[src/rtl/step_seq_ctrl_pkg.sv]
// Shared definitions for the setpoint sequencer: default widths and FSM encoding.
package step_seq_ctrl_pkg;

    localparam int DW    = 21;  // reference / target width
    localparam int TW    = 16;  // dwell counter width
    localparam int SEG_N = 8;   // table entries
    localparam int AW    = 3;   // table address width, clog2(SEG_N)

    typedef enum logic [2:0] {
        ST_IDLE  = 3'd0,
        ST_LOAD  = 3'd1,
        ST_RAMP  = 3'd2,
        ST_DWELL = 3'd3,
        ST_DONE  = 3'd4
    } state_t;

endpackage

[src/rtl/step_seq_ctrl_if.sv]
// Configuration, control and status bundle of the setpoint sequencer.
interface step_seq_ctrl_if
    import step_seq_ctrl_pkg::*;
#(
    parameter int P_DW = DW,
    parameter int P_TW = TW,
    parameter int P_AW = AW
);
    // table programming
    logic              cfg_we;
    logic [P_AW-1:0]   cfg_addr;
    logic [P_DW-1:0]   cfg_target;
    logic [P_TW-1:0]   cfg_dwell;
    // run control
    logic [P_DW-1:0]   slew;
    logic [P_AW:0]     num_seg;
    logic              loop_en;
    logic              start;
    logic              abort;
    // status
    logic [P_DW-1:0]   out;
    logic [P_AW-1:0]   seg_idx;
    logic              busy;
    logic              at_target;
    logic              done;

    modport master (
        output cfg_we, cfg_addr, cfg_target, cfg_dwell,
        output slew, num_seg, loop_en, start, abort,
        input  out, seg_idx, busy, at_target, done
    );

    modport slave (
        input  cfg_we, cfg_addr, cfg_target, cfg_dwell,
        input  slew, num_seg, loop_en, start, abort,
        output out, seg_idx, busy, at_target, done
    );

endinterface

[src/rtl/step_slew_lim.sv]
// Rate limiter: computes the next reference value one slew step toward the
// target. Purely combinational; the caller owns the output register.
module step_slew_lim #(
    parameter int DW = 21
) (
    input  logic [DW-1:0] out_i,       // current registered reference
    input  logic [DW-1:0] tgt_i,       // target for this segment
    input  logic [DW-1:0] slew_i,      // max change per clock, 0 = jump
    output logic [DW-1:0] next_out_o,  // value to register this cycle
    output logic          reached_o    // next_out_o equals tgt_i
);

    logic          up_s;
    logic [DW:0]   diff_s;
    logic          reached_s;

    // Distance at DW+1 bits so neither direction can wrap; a step never passes the target.
    always_comb begin
        up_s       = 1'b0;
        diff_s     = {(DW+1){1'b0}};
        reached_s  = 1'b0;
        next_out_o = out_i;
        up_s = (tgt_i >= out_i);
        if (up_s) begin
            diff_s = {1'b0, tgt_i} - {1'b0, out_i};
        end else begin
            diff_s = {1'b0, out_i} - {1'b0, tgt_i};
        end
        reached_s = (slew_i == {DW{1'b0}}) || (diff_s <= {1'b0, slew_i});
        if (reached_s) begin
            next_out_o = tgt_i;
        end else if (up_s) begin
            next_out_o = out_i + slew_i;
        end else begin
            next_out_o = out_i - slew_i;
        end
    end

    assign reached_o = reached_s;

endmodule

[src/rtl/step_seq_ctrl.sv]
// Setpoint sequencer: walks a small table of {target, dwell} segments,
// slewing the reference toward each target and then holding it.
module step_seq_ctrl
    import step_seq_ctrl_pkg::*;
#(
    parameter int DW    = step_seq_ctrl_pkg::DW,
    parameter int TW    = step_seq_ctrl_pkg::TW,
    parameter int SEG_N = step_seq_ctrl_pkg::SEG_N,
    parameter int AW    = step_seq_ctrl_pkg::AW
) (
    input  logic             clk,
    input  logic             rst,
    step_seq_ctrl_if.slave   bus
);

    localparam logic [AW-1:0] SEG_ONE  = {{(AW-1){1'b0}}, 1'b1};
    localparam logic [TW-1:0] DCNT_ONE = {{(TW-1){1'b0}}, 1'b1};

    // segment table (not reset: contents are undefined until written)
    logic [DW-1:0] tbl_target_q [SEG_N];
    logic [TW-1:0] tbl_dwell_q  [SEG_N];

    state_t        state_q;
    logic [DW-1:0] out_q;
    logic [DW-1:0] tgt_q;
    logic [TW-1:0] dcnt_q;
    logic [AW-1:0] seg_idx_q;
    logic          busy_q;
    logic          at_target_q;
    logic          done_q;

    logic [DW-1:0] out_d;
    logic          reached_s;
    logic          cfg_ok_s;
    logic [AW:0]   seg_next_s;
    logic          more_seg_s;

    step_slew_lim #(.DW(DW)) u_slew (
        .out_i      (out_q),
        .tgt_i      (tgt_q),
        .slew_i     (bus.slew),
        .next_out_o (out_d),
        .reached_o  (reached_s)
    );

    // Table write qualification and "another segment follows" decision.
    always_comb begin
        cfg_ok_s   = 1'b0;
        seg_next_s = {(AW+1){1'b0}};
        more_seg_s = 1'b0;
        if (bus.cfg_we && !busy_q && (32'(bus.cfg_addr) < 32'(SEG_N))) begin
            cfg_ok_s = 1'b1;
        end else begin
            cfg_ok_s = 1'b0;
        end
        seg_next_s = {1'b0, seg_idx_q} + {{AW{1'b0}}, 1'b1};
        more_seg_s = (seg_next_s < bus.num_seg);
    end

    // Table storage: writes land only while the sequencer is not running.
    always_ff @(posedge clk) begin
        if (cfg_ok_s) begin
            tbl_target_q[bus.cfg_addr] <= bus.cfg_target;
            tbl_dwell_q[bus.cfg_addr]  <= bus.cfg_dwell;
        end
    end

    // Sequencer FSM with registered reference and status outputs.
    always_ff @(posedge clk) begin
        if (rst) begin
            state_q     <= ST_IDLE;
            out_q       <= {DW{1'b0}};
            tgt_q       <= {DW{1'b0}};
            dcnt_q      <= {TW{1'b0}};
            seg_idx_q   <= {AW{1'b0}};
            busy_q      <= 1'b0;
            at_target_q <= 1'b0;
            done_q      <= 1'b0;
        end else begin
            done_q <= 1'b0;
            if (bus.abort) begin
                // freeze the reference and segment index where they are
                state_q     <= ST_IDLE;
                busy_q      <= 1'b0;
                at_target_q <= 1'b0;
            end else begin
                case (state_q)
                    ST_IDLE, ST_DONE: begin
                        if (bus.start) begin
                            if (bus.num_seg != {(AW+1){1'b0}}) begin
                                state_q   <= ST_LOAD;
                                seg_idx_q <= {AW{1'b0}};
                                busy_q    <= 1'b1;
                            end else begin
                                done_q <= 1'b1;
                            end
                        end
                    end
                    ST_LOAD: begin
                        tgt_q   <= tbl_target_q[seg_idx_q];
                        dcnt_q  <= tbl_dwell_q[seg_idx_q];
                        state_q <= ST_RAMP;
                    end
                    ST_RAMP: begin
                        out_q <= out_d;
                        if (reached_s) begin
                            state_q     <= ST_DWELL;
                            at_target_q <= 1'b1;
                        end
                    end
                    ST_DWELL: begin
                        // dwell of 0 or 1 both give a single DWELL cycle
                        if (dcnt_q > DCNT_ONE) begin
                            dcnt_q <= dcnt_q - DCNT_ONE;
                        end else begin
                            at_target_q <= 1'b0;
                            if (more_seg_s) begin
                                seg_idx_q <= seg_idx_q + SEG_ONE;
                                state_q   <= ST_LOAD;
                            end else if (bus.loop_en) begin
                                seg_idx_q <= {AW{1'b0}};
                                state_q   <= ST_LOAD;
                            end else begin
                                state_q <= ST_DONE;
                                busy_q  <= 1'b0;
                                done_q  <= 1'b1;
                            end
                        end
                    end
                    default: begin
                        state_q     <= ST_IDLE;
                        busy_q      <= 1'b0;
                        at_target_q <= 1'b0;
                    end
                endcase
            end
        end
    end

    assign bus.out       = out_q;
    assign bus.seg_idx   = seg_idx_q;
    assign bus.busy      = busy_q;
    assign bus.at_target = at_target_q;
    assign bus.done      = done_q;

endmodule

[src/flat_wrapper.sv]
// flat-port wrapper written by rule: the top's interface ports become plain ports
module step_seq_ctrl_flat import step_seq_ctrl_pkg::*;
#(
    parameter int DW    = step_seq_ctrl_pkg::DW,
    parameter int TW    = step_seq_ctrl_pkg::TW,
    parameter int SEG_N = step_seq_ctrl_pkg::SEG_N,
    parameter int AW    = step_seq_ctrl_pkg::AW
)
  (clk, rst, bus_cfg_we, bus_cfg_addr, bus_cfg_target, bus_cfg_dwell, bus_slew, bus_num_seg, bus_loop_en, bus_start, bus_abort, bus_out, bus_seg_idx, bus_busy, bus_at_target, bus_done);
  step_seq_ctrl_if bus_i ();
  input  logic clk;
  input  logic rst;
  input wire logic [$bits(bus_i.cfg_we)-1:0] bus_cfg_we;
  input wire logic [$bits(bus_i.cfg_addr)-1:0] bus_cfg_addr;
  input wire logic [$bits(bus_i.cfg_target)-1:0] bus_cfg_target;
  input wire logic [$bits(bus_i.cfg_dwell)-1:0] bus_cfg_dwell;
  input wire logic [$bits(bus_i.slew)-1:0] bus_slew;
  input wire logic [$bits(bus_i.num_seg)-1:0] bus_num_seg;
  input wire logic [$bits(bus_i.loop_en)-1:0] bus_loop_en;
  input wire logic [$bits(bus_i.start)-1:0] bus_start;
  input wire logic [$bits(bus_i.abort)-1:0] bus_abort;
  output wire logic [$bits(bus_i.out)-1:0] bus_out;
  output wire logic [$bits(bus_i.seg_idx)-1:0] bus_seg_idx;
  output wire logic [$bits(bus_i.busy)-1:0] bus_busy;
  output wire logic [$bits(bus_i.at_target)-1:0] bus_at_target;
  output wire logic [$bits(bus_i.done)-1:0] bus_done;
  assign bus_i.cfg_we = bus_cfg_we;
  assign bus_i.cfg_addr = bus_cfg_addr;
  assign bus_i.cfg_target = bus_cfg_target;
  assign bus_i.cfg_dwell = bus_cfg_dwell;
  assign bus_i.slew = bus_slew;
  assign bus_i.num_seg = bus_num_seg;
  assign bus_i.loop_en = bus_loop_en;
  assign bus_i.start = bus_start;
  assign bus_i.abort = bus_abort;
  assign bus_out = bus_i.out;
  assign bus_seg_idx = bus_i.seg_idx;
  assign bus_busy = bus_i.busy;
  assign bus_at_target = bus_i.at_target;
  assign bus_done = bus_i.done;
  step_seq_ctrl #(.DW(DW), .TW(TW), .SEG_N(SEG_N), .AW(AW)) u_core (.clk(clk), .rst(rst), .bus(bus_i));
endmodule
[config.mk]
export PLATFORM = asap7
export DESIGN_NAME = step_seq_ctrl_flat
export DESIGN_NICKNAME = d
export VERILOG_FILES = /design/src/rtl/step_seq_ctrl_pkg.sv /design/src/rtl/step_seq_ctrl_if.sv /design/src/rtl/step_slew_lim.sv /design/src/rtl/step_seq_ctrl.sv /design/src/flat_wrapper.sv
export SDC_FILE = /design/constraint.sdc
export NUM_CORES = 1
export LEC_CHECK = 0
export ABC_AREA = 1
export BUFFER_PORTS_ARGS = -buffer_cell BUFx4_ASAP7_75t_R
export CAP_MARGIN = 30
export CELL_PAD_IN_SITES_DETAIL_PLACEMENT = 0
export CELL_PAD_IN_SITES_GLOBAL_PLACEMENT = 2
export CORE_AREA = 1.2 1.2 31.4 34.6
export CORNER = TC
export CTS_CLUSTER_SIZE = 28
export DETAILED_ROUTE_END_ITERATION = 6
export DIE_AREA = 0 0 32.6 35.8
export PLACE_DENSITY = 0.77
export SETUP_SLACK_MARGIN = 50.0
export SLEW_MARGIN = 20
export SYNTH_ARGS = -nofsm -noshare
export SYNTH_HDL_FRONTEND = slang
export SYNTH_HIERARCHICAL = 1
export SYNTH_MINIMUM_KEEP_SIZE = 0
export SYNTH_SLANG_ARGS = --single-unit
[constraint.sdc]
# times in ps, capacitances in fF
create_clock -name clk -period 619 [get_ports clk]
set_clock_uncertainty 15 [all_clocks]
set_input_delay 123.8 -clock clk [delete_from_list [all_inputs] [get_ports clk]]
set_output_delay 123.8 -clock clk [all_outputs]
set_load 0.5 [all_outputs]
==> results of run 1 <==
[area by class of cell]
type / instances / share of cell area, %
clock buffer: 32 / 2.04
clock inverter: 4 / 0.138
inverter: 272 / 3.08
multi-input combinational: 2275 / 56.7
sequential: 366 / 25.9
tap: 308 / 2.18
timing repair buffer: 404 / 9.87
[routing by layer]
metal | wire length, µm | GRT usage, % | vias up
M3 | 4600 | 19.9 | 974
M5 | 195 | 1.44 | 0
M1 | - | - | 10700
M6 | 0 | 0 | 0
M4 | 495 | 1.07 | 110
M2 | 3700 | 21.3 | 14700
M7 | 0 | 0 | -
[final timing paths]
path	from	endpoint	slack, ps	depth (start not counted)
worst max-delay path	u_core/bus.out[18]	u_core/bus.at_target	-2	27
worst min-delay path	bus_cfg_dwell[5]	u_core/tbl_dwell_q[6][5]	50	2
worst max register to register	u_core/bus.out[18]	u_core/bus.at_target	-2	27
worst min register to register	u_core/dcnt_q[12]	u_core/dcnt_q[12]	52	3
[registers in the layout, summed over array words and instances (netlist names), 3 cells and up, named ones only]
signal / flops
u_core/tbl_target_q: 168
u_core/tbl_dwell_q: 128
u_core/dcnt_q: 16
u_core/tgt_q: 21
u_core/bus.out: 21
u_core/bus.seg_idx: 3
u_core/state_q: 3
[Yosys cell counts, types with 31 or more instances]
library cell | number | area, µm²
OA21x2 | 50 | 5.10
DFFHQNx1 | 366 | 107
OAI21x1 | 310 | 36.2
AOI21x1 | 252 | 29.4
NOR3x1 | 38 | 6.09
AO21x1 | 563 | 49.3
NAND3x1 | 47 | 7.54
BUFx2 | 124 | 9.04
AND2x2 | 31 | 2.71
NOR2x1 | 557 | 48.7
INVx1 | 261 | 11.4
NAND2x1 | 246 | 21.5
BUFx3 | 55 | 4.81
XOR2x2 | 61 | 9.78
[power breakdown]
part	leakage, nW	switching (W)	internal (W)
sequential	83.6	0.000108	0.000933
combinational	278	0.000692	0.000594
clock	13.4	0.000248	0.000287
[critical path, cell delays in order (launching register included)]
cell      delay (ps)
DFFHQNx1          59
INVx2             14
INVx3             14
NOR2x2            12
INVx1             12
NAND2x1           13
NOR2x1            19
NAND2x1           16
NOR2x1            23
INVx1             15
AOI21x1           25
NOR2x2            29
BUFx12f           28
NAND2x2           12
OAI21x1           15
AOI21x1           18
XOR2x2            31
INVx1             15
NOR2x2            20
NAND3x1           26
OR2x2             24
NAND2x1            9
OAI21x1           31
INVx3             11
AND2x4            22
OR3x1             33
AND2x2            23
NOR2x1            10
[cells by family (layout without fill, tap and decap cells)]
kind of cell / Yosys count / in the layout / synth area share, %
AO/OA/AOI/OAI: 1204 / 1204 / 33.7
AND/OR/NAND/NOR: 985 / 985 / 25.6
buffers and inverters: 467 / 712 / 7.73
flip-flops: 366 / 366 / 29.1
XOR/XNOR: 85 / 85 / 3.72
adder cells (fa/ha/maj): 1 / 1 / 0.0557
[timing repair]
item                                    4_1_cts  5_1_grt
pin swaps                                    22        8
endpoints found under the setup margin       24       24
setup buffers                                18       12
gates resized for setup                      50        9
cloned                                        2        0
[per-stage QoR]
step           setup slack [ps]  instances  cell area (µm²)  hold WS, ps  power, W
2_1_floorplan             -30.7       3108              368         49.5   0.00208
3_3_place_gp              -6.53       3591              396         50.9   0.00228
3_5_place_dp              -8.46       3591              396         52.4   0.00229
4_1_cts                   -2.22       3647              409         44.1   0.00286
5_1_grt                   -22.3       3661              412         44.5   0.00295
6_report                  -1.95       3661              412         50.3   0.00286
==> flow_summary.yaml, run 1 <==
run_status:
  outcome: "finished, violations left"
  violations: "setup timing"
pwr:
  vdd_drop_max_uv: 2700
  pwr_density_cell_nw_per_um2: 6950
  leakage_nw: 375
sta:
  max_slew_margin_pct: 27.9
  max_freq_mhz: 1610
  rsz0062_at_grt: "true"
  fin_ws_ps: -1.95
  worst_pin_slew_ps: 231
  setup_viol: 1
  final_max_slew_viol_count: 0
  report.final.hold_viol_count: 0
  period_share_pct: 100
  post-route-min-period_ps: 621
  fin_setup_tns_ps: -1.95
drt:
  routed_wirelength_um: 8990
  antenna_left: 0
  firstDrtPassIters: 4
  viasPerCell: 7.22
  wl_per_cell_um: 2.45
  num_vias: 26400
  drc: 0
  first_iter_violations: 381
clock_tree:
  clock-sinks: 366
  htreeDepth: 1
  clk_pin_slew_ps: 19
  cts-root-buf: "BUFx8"
  clk_latency_ps: 93
  numCtsBuffers: 20
  cts_tree: "done"
  clk_path_buf_depth: 3
  ctsHoldBuffers: 0
floorplanning:
  core_area_um2: 1000
  std_cell_rows: 123
  die_h_um: 35.8
  die_w_um: 32.6
  die_area_um2: 1170
  initial_core_util_pct: 36.6
  io_pins: 98
placement:
  place.port_buffers: 97
  dp_hpwl_um: 6650
  globalplace.congestion: 0.586
yosys:
  synth_cell_types: 38
  synth_warnings: 34
  synth_area_um2: 366
  avgSynthCellArea_um2: 0.118
  ys_async_sr_fraction_pct: 0
  ys_seq_elements: 366
  yosys_most_used_dff: "DFFHQNx1"
  syn_nets: 3180
  synthCells: 3108
  ys_seq_area_share_pct: 29.1
grt:
  grt.total_usage_pct: 9.09
  grt_pass1_vias: 24700
  grt_max_degree: 75
  gr-total-overflow: 0
  grt_first_pass_wirelength_um: 13700
final_layout:
  num-fill-cells: 4987
  nets: 3411
  final_common_cell: "AO21x1"
  final-seq-area_um2: 107
  final_cell_mix: "563 x AO21x1, 548 x NOR2x1, 364 x DFFHQNx1"
  antenna_cells: 0
  drive_gt1_share_pct: 21.7
  finalCoreUtilization_pct: 41.1
  multi_input_area_um2: 233
  area_delta_synth_final_pct: 12.3
critical_path:
  cp_max_fo: 5
  setup.worst_path.end_class: "flip-flop"
  start_kind: "flip-flop"
  critPathRequiredTime_ps: 677
  worstPathArrival_ps: 679
  criticalPathCategory: "flip-flop to flip-flop"
hold_path:
  hp-class: "input pin to flip-flop"
flow_run:
  cap_violations: 0
Power figures use the tool's default switching activity.
==> run 2, diff against run 1 <==
--- a/config.mk
+++ b/config.mk
@@ -16,7 +16,6 @@
 export DETAILED_ROUTE_END_ITERATION = 6
 export DIE_AREA = 0 0 32.6 35.8
 export PLACE_DENSITY = 0.77
-export SETUP_SLACK_MARGIN = 50.0
 export SLEW_MARGIN = 20
 export SYNTH_ARGS = -nofsm -noshare
 export SYNTH_HDL_FRONTEND = slang
==> run 2 against run 1 <==
Effect of this change: the flow still finishes with violations (setup timing); first-iteration DRC count shrank 11%; register-to-register slack is essentially flat; routed wire length grew 0.57%; maximum frequency is essentially flat; sequential cell count is the same; critical endpoint is now u_core/bus.out[2]; largest cell class unchanged; combinational power is essentially flat.
==> flow_summary.yaml, run 2 (synthesis gave the netlist of run 1 again) <==
critical_path:
  cp_max_fo: 11
  start_kind: "flip-flop"
  worstPathArrival_ps: 686
  cp_top_family: "simple AND/OR/NAND/NOR gates"
  setup.worst_path.end_class: "flip-flop"
  rr_endpoint: "u_core/bus.out[2]"
  crit_slowest_cell: "DFFHQNx1"
  criticalPathCategory: "flip-flop to flip-flop"
  startpoint: "u_core/bus.out[20]"
  r2r_slack_ps: -2
  reg2reg_from: "u_core/bus.out[20]"
  path_buf_inv: 4
  max_stage_delay_ps: 56
  crit_chain: "INVx1 > XNOR2x2 > NAND3x1 > NOR2x1 > AND2x2 > AOI21x1 > NAND2x2 > BUFx6f > NAND2x2 > NAND3x1 > AOI21x1 > NOR2x1 > NAND2x1 > NOR2x2 > NAND3x2 > OR2x2 > NAND2x1 > OAI21x1 > BUFx3 > BUFx12f > OAI21x1 > OA211x2"
  critPathRequiredTime_ps: 684
  worst-r2r-cell-count: 22
clock_tree:
  clk_path_buf_depth: 3
  htreeDepth: 1
  cts_tree: "done"
  clock-sinks: 366
  numCtsBuffers: 20
  clk_pin_slew_ps: 22
  clk_latency_ps: 92
  cts-root-buf: "BUFx8"
  ctsHoldBuffers: 0
grt:
  grt_max_degree: 89
  gr-total-overflow: 0
  grt_pass1_vias: 25100
  grt_first_pass_wirelength_um: 13700
  grt.total_usage_pct: 9.14
sta:
  setup_viol: 9
  period_share_pct: 100
  report.final.hold_viol_count: 0
  worst_pin_slew_ps: 204
  max_slew_margin_pct: 36.1
  rsz0062_at_grt: "true"
  max_freq_mhz: 1610
  final_max_slew_viol_count: 0
  post-route-min-period_ps: 621
  fin_ws_ps: -2.40
final_layout:
  num-fill-cells: 4945
  largest_reg_flops: 168
  nets: 3480
  regMostFlops: "u_core/tbl_target_q"
  final_area_um2: 415
  reg_top3: "u_core/tbl_target_q x168, u_core/tbl_dwell_q x128"
  final_cell_mix: "563 x AO21x1, 548 x NOR2x1, 364 x DFFHQNx1"
  finalCoreUtilization_pct: 41.5
  final_common_cell: "AO21x1"
  area_delta_synth_final_pct: 13.4
  antenna_cells: 0
  drive_gt1_share_pct: 23.2
hold_path:
  min_from: "bus_cfg_target[14]"
  hp-class: "input pin to flip-flop"
  hold_path_end: "u_core/tbl_target_q[2][14]"
  hold_depth: 2
drt:
  viasPerCell: 7.18
  firstDrtPassIters: 4
  drc: 0
  first_iter_violations: 340
  routed_wirelength_um: 9040
  wl_per_cell_um: 2.42
  antenna_left: 0
  num_vias: 26800
run_status:
  outcome: "finished, violations left"
  violations: "setup timing"
floorplanning:
  die_area_um2: 1170
  std_cell_rows: 123
  die_w_um: 32.6
  core_area_um2: 1000
  io_pins: 98
  die_h_um: 35.8
  initial_core_util_pct: 36.6
pwr:
  vdd_drop_max_uv: 2500
  leakage_nw: 384
  power.total_w: 0.00284
  pwr_density_cell_nw_per_um2: 6840
placement:
  dp_hpwl_um: 6700
  dpl_cell_area_um2: 402
  place.port_buffers: 97
  globalplace.congestion: 0.602
flow_run:
  cap_violations: 0
-- run 2: worst max-delay path by stage --
stage,end,slack [ps],depth (start not counted)
floorplan,u_core/bus.at_target,-34,26
CTS,u_core/bus.at_target,-0.3,27
global placement,u_core/bus.at_target,-9,24
finish,u_core/bus.out[2],-2,22
detailed placement,u_core/bus.at_target,-10,25
global route,u_core/bus.out[2],-17,26
-- run 2: layout make-up --
type	count	area [µm²]	share of cell area, %
clock buffer	29	7.19	1.73
clock inverter	7	0.831	0.200
inverter	272	12.7	3.07
multi-input combinational	2275	232	56.0
sequential	366	107	25.7
tap	308	8.98	2.16
timing repair buffer	473	46.4	11.2
-- run 2: where the power goes --
group	leakage, nW	internal [W]	switching, W
Combinational	288	0.000611	0.000694
Clock	11.7	0.000246	0.000249
Sequential	83.6	0.000932	0.000108
Total	384	0.00179	0.00105
-- run 2: stage by stage --
stage	setup WS (ps)	instances	hold slack, ps	TNS [ps]
CTS	-0.290	3712	45.6	-0.290
floorplan	-33.5	3108	49.5	-39.9
finish	-2.40	3730	48.0	-11.1
global placement	-9.02	3663	51.2	-25.7
detailed placement	-10.1	3665	52.3	-94.9
global route	-17.4	3730	44.7	-321
-- run 2: timing repair --
action                                  in CTS  in global routing
resized for setup                           24                 34
setup buffers                               11                 16
endpoints found under the setup margin      22                 23
pin swaps                                   22                 17
endpoints found under the hold margin        0                  0
-- run 2: layer usage --
layer	track usage (%)	wire length (µm)	up-vias
M7	0	0	-
M6	0	0	0
M5	1.26	170	0
M4	0.986	485	99
M3	20.2	4670	996
M2	21.4	3710	14900
M1	-	-	10800
-- run 2: worst reg2reg max path, stage by stage (launching register included) --
cell and delay [ps]:
DFFHQNx1 56, INVx1 19, XNOR2x2 52, NAND3x1 30, NOR2x1 24, AND2x2 26
AOI21x1 28, NAND2x2 23, BUFx6f 32, NAND2x2 20, NAND3x1 12, AOI21x1 17
NOR2x1 16, NAND2x1 22, NOR2x2 26, NAND3x2 27, OR2x2 25, NAND2x1 9
OAI21x1 26, BUFx3 35, BUFx12f 23, OAI21x1 15, OA211x2 33
